### config.mk
export PLATFORM = asap7
export DESIGN_NAME = cache_axi_rd_arbiter_flat
export DESIGN_NICKNAME = d
export VERILOG_FILES = /design/src/rtl/cache_axi_rd_arbiter_if.sv /design/src/rtl/cache_axi_rd_arbiter.sv /design/src/flat_wrapper.sv
export SDC_FILE = /design/constraint.sdc
export NUM_CORES = 1
export LEC_CHECK = 0
export BUFFER_PORTS_ARGS = -buffer_cell BUFx2_ASAP7_75t_R
export CORE_AREA = 1 1 13.4 13.6
export CORNER = WC
export DETAILED_ROUTE_END_ITERATION = 16
export DIE_AREA = 0 0 14.4 14.6
export PLACE_DENSITY = 0.66
export SKIP_CTS_REPAIR_TIMING = 1
export SYNTH_ARGS = -nofsm -noshare
export SYNTH_HDL_FRONTEND = slang
export SYNTH_SLANG_ARGS = --single-unit
### constraint.sdc
# times in ps, capacitances in fF
create_clock -name clk -period 1120 [get_ports clk]
set_input_delay 112 -clock clk [delete_from_list [all_inputs] [get_ports clk]]
set_output_delay 112 -clock clk [all_outputs]
set_load 0.5 [all_outputs]
### src/rtl/cache_axi_rd_arbiter_if.sv
// Bundle of cache-side request/return signals and the AXI4 AR/R channel for the refill read arbiter.
// The arbiter uses the master modport; caches plus the AXI bridge sit on the slave side.
interface cache_axi_rd_arbiter_if #(
    parameter int unsigned ADDR_W = 32,
    parameter int unsigned DATA_W = 32
);
    logic              i_rd_req;
    logic [ADDR_W-1:0] i_rd_addr;
    logic [7:0]        i_rd_len;
    logic              i_rd_rdy;
    logic              i_ret_valid;
    logic              i_ret_last;
    logic [DATA_W-1:0] i_ret_data;
    logic              i_ret_ready;

    logic              d_rd_req;
    logic [ADDR_W-1:0] d_rd_addr;
    logic [7:0]        d_rd_len;
    logic [2:0]        d_rd_size;
    logic              d_rd_rdy;
    logic              d_ret_valid;
    logic              d_ret_last;
    logic [DATA_W-1:0] d_ret_data;
    logic              d_ret_ready;

    logic [3:0]        arid;
    logic [ADDR_W-1:0] araddr;
    logic [7:0]        arlen;
    logic [2:0]        arsize;
    logic [1:0]        arburst;
    logic              arvalid;
    logic              arready;
    logic [DATA_W-1:0] rdata;
    logic [1:0]        rresp;
    logic              rlast;
    logic              rvalid;
    logic              rready;
    logic              rd_err;

    modport master (
        input  i_rd_req, i_rd_addr, i_rd_len, i_ret_ready,
        input  d_rd_req, d_rd_addr, d_rd_len, d_rd_size, d_ret_ready,
        input  arready, rdata, rresp, rlast, rvalid,
        output i_rd_rdy, i_ret_valid, i_ret_last, i_ret_data,
        output d_rd_rdy, d_ret_valid, d_ret_last, d_ret_data,
        output arid, araddr, arlen, arsize, arburst, arvalid, rready, rd_err
    );

    modport slave (
        output i_rd_req, i_rd_addr, i_rd_len, i_ret_ready,
        output d_rd_req, d_rd_addr, d_rd_len, d_rd_size, d_ret_ready,
        output arready, rdata, rresp, rlast, rvalid,
        input  i_rd_rdy, i_ret_valid, i_ret_last, i_ret_data,
        input  d_rd_rdy, d_ret_valid, d_ret_last, d_ret_data,
        input  arid, araddr, arlen, arsize, arburst, arvalid, rready, rd_err
    );
endinterface

### src/rtl/cache_axi_rd_arbiter.sv
// Shares one single-outstanding AXI4 read channel between I-cache and D-cache refill engines:
// arbitrates requests, issues AR, steers R beats to the winner and flags protocol/response errors.
module cache_axi_rd_arbiter #(
    parameter int unsigned ADDR_W = 32,
    parameter int unsigned DATA_W = 32,
    parameter bit          RR_EN  = 1'b1,
    parameter logic [3:0]  I_ID   = 4'd0,
    parameter logic [3:0]  D_ID   = 4'd1
) (
    input logic                   clk,
    input logic                   rst,
    cache_axi_rd_arbiter_if.master bus
);
    typedef enum logic [1:0] {StIdle, StAr, StR} state_e;

    state_e            r_state;
    state_e            w_state_nxt;
    logic              r_grant_d;
    logic              r_last_d;
    logic [ADDR_W-1:0] r_addr;
    logic [7:0]        r_len;
    logic [2:0]        r_size;
    logic [7:0]        r_beat_cnt;
    logic              r_err;

    logic              w_any_req;
    logic              w_pick_d;
    logic              w_sel_ready;
    logic              w_beat_hs;
    logic              w_beat_err;
    logic [DATA_W-1:0] w_rdata;

    assign w_any_req   = bus.i_rd_req || bus.d_rd_req;
    assign w_sel_ready = r_grant_d ? bus.d_ret_ready : bus.i_ret_ready;
    assign w_beat_hs   = (r_state == StR) && bus.rvalid && w_sel_ready;
    assign w_beat_err  = w_beat_hs && ((bus.rresp != 2'b00) ||
                                       (bus.rlast && (r_beat_cnt != r_len)) ||
                                       (!bus.rlast && (r_beat_cnt == r_len)));

    // last_grant resets to I, so D takes the first tie under round-robin
    always_comb begin
        if (bus.i_rd_req && bus.d_rd_req) begin
            w_pick_d = RR_EN ? ~r_last_d : 1'b1;
        end else begin
            w_pick_d = bus.d_rd_req;
        end
    end

    always_ff @(posedge clk or posedge rst) begin
        if (rst) begin
            r_state <= StIdle;
        end else begin
            r_state <= w_state_nxt;
        end
    end

    always_comb begin
        w_state_nxt = r_state;
        unique case (r_state)
            StIdle:  if (w_any_req) w_state_nxt = StAr;
            StAr:    if (bus.arready) w_state_nxt = StR;
            StR:     if (w_beat_hs && bus.rlast) w_state_nxt = StIdle;
            default: w_state_nxt = StIdle;
        endcase
    end

    always_ff @(posedge clk or posedge rst) begin
        if (rst) begin
            r_grant_d  <= 1'b0;
            r_last_d   <= 1'b0;
            r_addr     <= '0;
            r_len      <= '0;
            r_size     <= '0;
            r_beat_cnt <= '0;
            r_err      <= 1'b0;
        end else begin
            if ((r_state == StIdle) && w_any_req) begin
                r_grant_d <= w_pick_d;
                r_addr    <= w_pick_d ? bus.d_rd_addr : bus.i_rd_addr;
                r_len     <= w_pick_d ? bus.d_rd_len : bus.i_rd_len;
                r_size    <= w_pick_d ? bus.d_rd_size : 3'd2;
            end
            if ((r_state == StAr) && bus.arready) begin
                r_beat_cnt <= '0;
            end else if (w_beat_hs) begin
                r_beat_cnt <= r_beat_cnt + 8'd1;
            end
            if (w_beat_hs && bus.rlast) begin
                r_last_d <= r_grant_d;
            end
            if (w_beat_err) begin
                r_err <= 1'b1;
            end
        end
    end

    assign w_rdata     = bus.rdata;
    assign bus.i_ret_data = w_rdata;
    assign bus.d_ret_data = w_rdata;
    assign bus.arid    = r_grant_d ? D_ID : I_ID;
    assign bus.araddr  = r_addr;
    assign bus.arlen   = r_len;
    assign bus.arsize  = r_size;
    assign bus.arburst = 2'b01;
    assign bus.rd_err  = r_err;

    always_comb begin
        bus.arvalid     = (r_state == StAr);
        bus.rready      = 1'b0;
        bus.i_rd_rdy    = 1'b0;
        bus.d_rd_rdy    = 1'b0;
        bus.i_ret_valid = 1'b0;
        bus.i_ret_last  = 1'b0;
        bus.d_ret_valid = 1'b0;
        bus.d_ret_last  = 1'b0;
        if ((r_state == StAr) && bus.arready) begin
            bus.i_rd_rdy = ~r_grant_d;
            bus.d_rd_rdy = r_grant_d;
        end
        if (r_state == StR) begin
            bus.rready = w_sel_ready;
            if (r_grant_d) begin
                bus.d_ret_valid = bus.rvalid;
                bus.d_ret_last  = bus.rlast;
            end else begin
                bus.i_ret_valid = bus.rvalid;
                bus.i_ret_last  = bus.rlast;
            end
        end
    end
endmodule
### src/flat_wrapper.sv
// flat-port wrapper written by rule: the top's interface ports become plain ports
module cache_axi_rd_arbiter_flat 
#(
    parameter int unsigned ADDR_W = 32,
    parameter int unsigned DATA_W = 32,
    parameter bit          RR_EN  = 1'b1,
    parameter logic [3:0]  I_ID   = 4'd0,
    parameter logic [3:0]  D_ID   = 4'd1
)
  (clk, rst, bus_i_rd_req, bus_i_rd_addr, bus_i_rd_len, bus_i_ret_ready, bus_d_rd_req, bus_d_rd_addr, bus_d_rd_len, bus_d_rd_size, bus_d_ret_ready, bus_arready, bus_rdata, bus_rresp, bus_rlast, bus_rvalid, bus_i_rd_rdy, bus_i_ret_valid, bus_i_ret_last, bus_i_ret_data, bus_d_rd_rdy, bus_d_ret_valid, bus_d_ret_last, bus_d_ret_data, bus_arid, bus_araddr, bus_arlen, bus_arsize, bus_arburst, bus_arvalid, bus_rready, bus_rd_err);
  cache_axi_rd_arbiter_if #(.ADDR_W(ADDR_W), .DATA_W(DATA_W)) bus_i ();
  input logic clk;
  input logic rst;
  input wire logic [$bits(bus_i.i_rd_req)-1:0] bus_i_rd_req;
  input wire logic [$bits(bus_i.i_rd_addr)-1:0] bus_i_rd_addr;
  input wire logic [$bits(bus_i.i_rd_len)-1:0] bus_i_rd_len;
  input wire logic [$bits(bus_i.i_ret_ready)-1:0] bus_i_ret_ready;
  input wire logic [$bits(bus_i.d_rd_req)-1:0] bus_d_rd_req;
  input wire logic [$bits(bus_i.d_rd_addr)-1:0] bus_d_rd_addr;
  input wire logic [$bits(bus_i.d_rd_len)-1:0] bus_d_rd_len;
  input wire logic [$bits(bus_i.d_rd_size)-1:0] bus_d_rd_size;
  input wire logic [$bits(bus_i.d_ret_ready)-1:0] bus_d_ret_ready;
  input wire logic [$bits(bus_i.arready)-1:0] bus_arready;
  input wire logic [$bits(bus_i.rdata)-1:0] bus_rdata;
  input wire logic [$bits(bus_i.rresp)-1:0] bus_rresp;
  input wire logic [$bits(bus_i.rlast)-1:0] bus_rlast;
  input wire logic [$bits(bus_i.rvalid)-1:0] bus_rvalid;
  output wire logic [$bits(bus_i.i_rd_rdy)-1:0] bus_i_rd_rdy;
  output wire logic [$bits(bus_i.i_ret_valid)-1:0] bus_i_ret_valid;
  output wire logic [$bits(bus_i.i_ret_last)-1:0] bus_i_ret_last;
  output wire logic [$bits(bus_i.i_ret_data)-1:0] bus_i_ret_data;
  output wire logic [$bits(bus_i.d_rd_rdy)-1:0] bus_d_rd_rdy;
  output wire logic [$bits(bus_i.d_ret_valid)-1:0] bus_d_ret_valid;
  output wire logic [$bits(bus_i.d_ret_last)-1:0] bus_d_ret_last;
  output wire logic [$bits(bus_i.d_ret_data)-1:0] bus_d_ret_data;
  output wire logic [$bits(bus_i.arid)-1:0] bus_arid;
  output wire logic [$bits(bus_i.araddr)-1:0] bus_araddr;
  output wire logic [$bits(bus_i.arlen)-1:0] bus_arlen;
  output wire logic [$bits(bus_i.arsize)-1:0] bus_arsize;
  output wire logic [$bits(bus_i.arburst)-1:0] bus_arburst;
  output wire logic [$bits(bus_i.arvalid)-1:0] bus_arvalid;
  output wire logic [$bits(bus_i.rready)-1:0] bus_rready;
  output wire logic [$bits(bus_i.rd_err)-1:0] bus_rd_err;
  assign bus_i.i_rd_req = bus_i_rd_req;
  assign bus_i.i_rd_addr = bus_i_rd_addr;
  assign bus_i.i_rd_len = bus_i_rd_len;
  assign bus_i.i_ret_ready = bus_i_ret_ready;
  assign bus_i.d_rd_req = bus_d_rd_req;
  assign bus_i.d_rd_addr = bus_d_rd_addr;
  assign bus_i.d_rd_len = bus_d_rd_len;
  assign bus_i.d_rd_size = bus_d_rd_size;
  assign bus_i.d_ret_ready = bus_d_ret_ready;
  assign bus_i.arready = bus_arready;
  assign bus_i.rdata = bus_rdata;
  assign bus_i.rresp = bus_rresp;
  assign bus_i.rlast = bus_rlast;
  assign bus_i.rvalid = bus_rvalid;
  assign bus_i_rd_rdy = bus_i.i_rd_rdy;
  assign bus_i_ret_valid = bus_i.i_ret_valid;
  assign bus_i_ret_last = bus_i.i_ret_last;
  assign bus_i_ret_data = bus_i.i_ret_data;
  assign bus_d_rd_rdy = bus_i.d_rd_rdy;
  assign bus_d_ret_valid = bus_i.d_ret_valid;
  assign bus_d_ret_last = bus_i.d_ret_last;
  assign bus_d_ret_data = bus_i.d_ret_data;
  assign bus_arid = bus_i.arid;
  assign bus_araddr = bus_i.araddr;
  assign bus_arlen = bus_i.arlen;
  assign bus_arsize = bus_i.arsize;
  assign bus_arburst = bus_i.arburst;
  assign bus_arvalid = bus_i.arvalid;
  assign bus_rready = bus_i.rready;
  assign bus_rd_err = bus_i.rd_err;
  cache_axi_rd_arbiter #(.ADDR_W(ADDR_W), .DATA_W(DATA_W), .RR_EN(RR_EN), .I_ID(I_ID), .D_ID(D_ID)) u_core (.clk(clk), .rst(rst), .bus(bus_i));
endmodule
==> key figures, run 1 <==
Final layout
  – Multi-input logic area: ~22 um2
  – Layout area overhead: 19.6%
  – Count of inserted antenna diode cells: 0
  – Final nets: approximately 700
  – Filler Cells Inserted: 772
  – Share of post-route cells with drive strength above 1: a little over half
  – Sequential Area: 21.2 um2
  – Final std cells w/o fill: 649
  – Post-layout util: 41.0%

Hold path
  – Worst min path class: in2async

Yosys
  – Post-synthesis register bit count: 56
  – Area leader, netlist: DFFASRHQNx1
  – Number of distinct library cells after synthesis: 26
  – Cells after Synth: about 430
  – Seq/Total Area, Yosys: 40.3%
  – Syn_area_per_cell: 0.122 um2
  – Top cell type's share of synthesized area: between 40 and 50%
  – Yosys warns: 1
  – Area contributors post-synth: DFFASRHQNx1 (40%), AND2x2 (14%), BUFx2 (12%)
  – Syn Std Cell Area: around 53 um2

Floorplanning
  – IO Count: between 200 and 250
  – Num rows: 46
  – Starting Density: 34.3%
  – Die Y: 14.6 um
  – Core area: roughly 150 um2
  – Die area: around 210 um2
  – DIE WIDTH: 14.4 um

Timing
  – # setup viols final: 0
  – Final cycle utilization of the critical path: 45.7%
  – Min Tclk post-route: 512 ps
  – Final TNS setup: 0 ps
  – Worst Max-Slew Pin Slew: between 200 and 300 ps
  – Skew final: 5.30 ps
  – RSZ-0062 raised after global routing: false
  – Final Hold Vio Count: 0
  – Max-slew violation total from the final report: 0
  – Fmax: slightly below 2000 MHz
  – Slew headroom: between 10% and 20%

Worst setup path
  – CP startpoint kind: register
  – Bufs and invs on worst path: 1
  – Critical path arrival: around 400 ps
  – Max Fanout on Critical Path: 7
  – Worst Setup Path Type: reg2out
  – CP delay by family, top: flip-flops
  – Worst Setup End Kind: output port
  – Crit path cell chain: AND2x2 > AOI21x1 > NOR3x1 > BUFx2
  – Slowest stage cell, crit path: DFFASRHQNx1
  – Worst Path Required: 1008 ps
  – Worst path max stage delay: 126 ps

Pwr
  – Total Power: approximately 0.00024 W
  – Maximum VDD drop: a little under 0.8 mV
  – Net load switching power: 0.0000761 W
  – Net Sw Frac: 32.2%
  – Pint: 0.000160 W
  – Power per cell area: 3750 nW/um2
  – Clk pwr share: 11.9%
  – Leak pwr: 628 nW
  – Seq pwr share: around 37%
  – Power share of the combinational group: 51.4%

Place
  – Routability Congestion: between 0.5 and 0.6
  – IO Port Bufs: 146
  – DP HPWL: 883 um
  – Dpl cells: 641

Global routing
  – Vias in the first global route: 3735
  – Remaining Overflow, GRT: 0
  – Largest net degree at the start of global routing: 45
  – Tot GR Track Use: 6.47%
  – First-pass GRT wire length: 1.77 mm

Flow run
  – MaxCap Viol Count: 0

Clock tree
  – Clock Tree Buf Depth: 2
  – Clk sink count: 56
  – CTS root buffer: BUFx4
  – Clock Latency Late Sink: 85 ps
  – Clock slew at reported path FFs: between 40 and 50 ps
  – H-tree Lvls: 2
  – CTS tree: done
  – Total CTS buffers: 5

Detailed routing
  – Detail Route Antenna Nets: 0
  – DRC: 0
  – Total wire length: 1.12 mm
  – DRT Pass-1 Iters: 2
  – Vias: ~3.8k
  – DRT iter0 DRCs: 83
  – WL/cell: 1.73 um
  – Vias per cell: 5.92

Outcome
  – Outcome: complete, no violations
==> synth_stat cells <==
| master | instances |
|---|---|
| AND4x1 | 2 |
| BUFx2 | 90 |
| AND3x1 | 8 |
| NAND2x1 | 3 |
| BUFx6f | 3 |
| TIELOx1 | 1 |
| NOR3x1 | 1 |
| AND2x2 | 85 |
| XNOR2x2 | 5 |
| INVx2 | 2 |
| OR4x1 | 3 |
| INVx1 | 53 |
| TIEHIx1 | 1 |
| OA21x2 | 43 |
| XNOR2x1 | 3 |
| NOR2x1 | 4 |
| AOI21x1 | 2 |
| OAI21x1 | 7 |
| OR3x1 | 48 |
| OA211x2 | 2 |
| AND3x2 | 1 |
| XOR2x2 | 2 |
| AO21x1 | 3 |
| DFFASRHQNx1 | 56 |
| AO32x1 | 4 |
| OR5x1 | 1 |
==> flip-flops by register name, indices dropped and copies added, names as in the netlist <==
name / count
u_core.r_last_d: 1
u_core.bus.araddr: 32
u_core.bus.arlen: 8
u_core.r_state: 2
u_core.r_beat_cnt: 8
u_core.bus.rd_err: 1
u_core.bus.arsize: 3
u_core.r_grant_d: 1
==> worst paths after layout <==
check	start	depth (start not counted)	slack (ps)	to
max	u_core.r_grant_d	4	608	bus_rready
min	rst	2	43	u_core.bus.araddr[23]
max reg2reg	u_core.r_state[1]	5	659	u_core.bus.araddr[30]
min reg2reg	u_core.r_beat_cnt[6]	1	97	u_core.r_beat_cnt[6]
max in group asynchronous	rst	3	897	u_core.bus.araddr[21]
min in group clk	bus_d_rd_size[2]	2	56	u_core.bus.arsize[2]
==> stage by stage <==
step / instance area, um2 / worst slack [ps] / hold WS, ps
after floorplan: 55.2 / 724 / 88.8
after global placement: 61.9 / 669 / 94.6
after detailed placement: 61.9 / 660 / 96.4
after CTS: 63.0 / 604 / 42.4
after global routing: 63.0 / 587 / 41.9
final: 63.0 / 608 / 43.1
==> cell families (layout without fill, tap and decap cells) <==
kind of cell / after synthesis / count (layout) / synth area share, %
AOI/OAI and AO/OA: 61 / 61 / 12.2
xor gates and xnor gates: 10 / 10 / 3.13
buffers and inverters: 148 / 213 / 17.9
DFF: 56 / 56 / 40.3
other: 2 / 61 / 0.166
and+or+nand+nor: 156 / 156 / 26.3
==> metal layers <==
metal  up-vias  wire length [um]  part of all wire, %  global-route usage [%]
M7           -                 0                    0                       0
M6           0                 1                0.089                   0.182
M5          18                82                  7.3                    3.00
M4         147               130                   12                    3.10
M3         258               485                   43                    12.0
M2        1946               422                   38                    13.7
M1        1471                 -                    -                       -
==> cell usage in the layout (no fill, tap or decap), types with 5 or more instances in the layout <==
cell,Yosys,routed
DFFASRHQNx1,56,56
BUFx4,0,5
TIEHIx1,1,57
INVx1,53,52
XNOR2x2,5,5
AND2x2,85,85
OR3x1,48,48
AND3x1,8,8
OAI21x1,7,7
OA21x2,43,43
BUFx2,90,150
==> power groups by stage <==
stage / clock network [W] / logic [W] / registers [W]
6_report: 0.0000281 / 0.000122 / 0.0000866
5_1_grt: 0.0000302 / 0.000129 / 0.0000881
4_1_cts: 0.0000290 / 0.000123 / 0.0000869
3_5_place_dp: 0 / 0.000123 / 0.0000881
3_3_place_gp: 0 / 0.000122 / 0.0000881
2_1_floorplan: 0 / 0.0000954 / 0.0000863
==> cell type report <==
| cell class | count | area share (%) |
|---|---|---|
| clock buffers | 8 | 1.74 |
| inverters | 55 | 3.91 |
| multi-input cells | 227 | 34.8 |
| flip-flops and latches | 56 | 33.7 |
| well taps | 92 | 4.26 |
| tie cells | 61 | 4.24 |
| repair buffers | 150 | 17.4 |
No activity file was read; power rests on OpenSTA's default activity.
==> inputs of run 2 (changes only) <==
PLACE_DENSITY = 0.68   (was 0.66)
clock period = 410 ps   (was 1120 ps; I/O delays follow)
==> run 2 against run 1 <==
Net effect: sequential share of layout area fell by 0.65 points; wire length is 3.2% higher; sequential power grew to 2.7 times the previous value; cell count rose by 2.6%; hold slack lost 39 ps; combinational power grew to 2.8 times the previous value; utilization up 0.81 points; die area is the same; setup slack got worse by 600 ps; critical path type unchanged; critical endpoint is now bus_i_rd_rdy; largest power group unchanged; highest routed layer unchanged.
==> key figures, run 2 (same netlist as run 1, synthesis figures left out) <==
Detailed routing
  – M4 WL: 136 um
  – Detail Route Antenna Nets: 0
  – DRC: 0
  – Total wire length: 1.16 mm
  – WL/cell: 1.74 um
  – Vias per cell: 5.88
  – Routed wl M3: between 500 and 600 um
  – DRT Pass-1 Iters: 3
  – Vias: 3915
  – DRT iter0 DRCs: 53
  – M2 Wirelength: roughly 420 um

Floorplanning
  – Num rows: 46
  – Die Y: 14.6 um
  – Die area: between 200 and 250 um2
  – IO Count: between 200 and 250
  – Starting Density: roughly a third
  – DIE WIDTH: 14.4 um
  – Core area: 154 um2

Worst setup path
  – Crit path from: u_core.r_state[0]
  – Worst Path Required: 369 ps
  – Worst Setup End Kind: output port
  – Reg-to-reg critical path startpoint: u_core.r_grant_d
  – Worst Setup Path Type: reg2out
  – Critical path arrival: 365 ps
  – CP startpoint kind: register
  – Worst reg2reg path depth: 7
  – Critical R2R Capture: u_core.r_beat_cnt[4]
  – Reg2reg setup slack: 13 ps
  – Max Fanout on Critical Path: 4

Final layout
  – Count of inserted antenna diode cells: 0
  – Layout area overhead: 22.0%
  – Final std cells w/o fill: 666
  – Commonest non-fill, non-tap cell in the layout: BUFx2
  – Largest register FFs: 32
  – Most frequent cells in the layout: BUFx2 (154), AND2x2 (85), TIEHIx1 (57)
  – Post-layout util: about two fifths
  – Share of post-route cells with drive strength above 1: a little under three fifths
  – Final nets: 699

Global routing
  – First-pass GRT wire length: around 1.8 mm
  – Largest net degree at the start of global routing: 57
  – Vias in the first global route: 3871
  – Tot GR Track Use: 6.69%
  – Remaining Overflow, GRT: 0

Pwr
  – Maximum VDD drop: 2.34 mV
  – Leak pwr: 650 nW
  – Power per cell area: 10100 nW/um2

Timing
  – Worst hold slack: ~4 ps
  – Final TNS setup: 0 ps
  – Final Hold Vio Count: 0
  – Skew final: 7.52 ps
  – Min Tclk post-route: 406 ps
  – Slew headroom: 20.4%
  – Fmax: 2470 MHz
  – RSZ-0062 raised after global routing: true
  – Worst Max-Slew Pin Slew: 255 ps
  – Max-slew violation total from the final report: 0
  – Final cycle utilization of the critical path: 98.9%
  – # setup viols final: 0

Clock tree
  – Total CTS buffers: 5
  – CTS root buffer: BUFx4
  – Clock slew at reported path FFs: 48 ps
  – H-tree Lvls: 2
  – Clock Latency Late Sink: 89 ps
  – Clk sink count: between 50 and 60
  – Clock Tree Buf Depth: 2
  – CTS tree: done

Place
  – Dpl cells: between 600 and 700
  – IO Port Bufs: approximately 150
  – DP HPWL: 908 um
  – Routability Congestion: about 0.54

Hold path
  – Worst min path class: in2async

Flow run
  – MaxCap Viol Count: 0

Outcome
  – Outcome: complete, no violations
## run 2: changes by cell type in the layout (fill, tap and decap cells not counted)
cell	change
BUFx8	-1
INVx4	+1
BUFx2	+4
BUFx10	-1
BUFx5	+1
INVx3	+1
BUFx3	+12
## run 2: worst max-delay path by stage
stage	endpoint
final	bus_i_rd_rdy
after global routing	bus_i_rd_rdy
after CTS	bus_rready
after detailed placement	u_core.r_beat_cnt[4]
after global placement	u_core.r_beat_cnt[4]
after floorplan	u_core.r_beat_cnt[4]
## run 2: metal layers
metal	vias up	track usage [%]	part of all wire [%]
M7	-	0	0
M6	0	0.242	0.17
M5	21	3.26	7.1
M4	140	3.38	12
M3	273	12.7	45
M2	1975	13.5	36
M1	1506	-	-
## run 2: critical path, stage by stage, from the launching register on
cell and delay [ps]:
DFFASRHQNx1 117, INVx2 21, BUFx3 34, AND2x2 39, AND3x1 38, BUFx2 26
## run 2: where the power goes
part	switching, W	internal, W
combinational	0.000148	0.000197
sequential	0.0000259	0.000208
clock	0.0000398	0.0000272
total	0.000214	0.000433
## run 2: cell type report
class,count,area (um2)
Tie cell,61,2.67
Tap cell,92,2.68
Sequential cell,56,21.2
Clock buffer,6,0.714
Inverter,55,2.46
Timing Repair Buffer,167,12.4
Clock inverter,2,0.160
Multi-Input combinational cell,227,21.9
Fill cell,781,89.4
## run 2: stage by stage
step	area (um2)	setup WS [ps]	power, W
floorplan	55.2	14.2	0.000495
global placement	62.7	41.5	0.000578
detailed placement	62.7	36.4	0.000581
CTS	63.6	-38.3	0.000649
global route	64.2	-13.1	0.000679
finish	64.2	4.50	0.000647
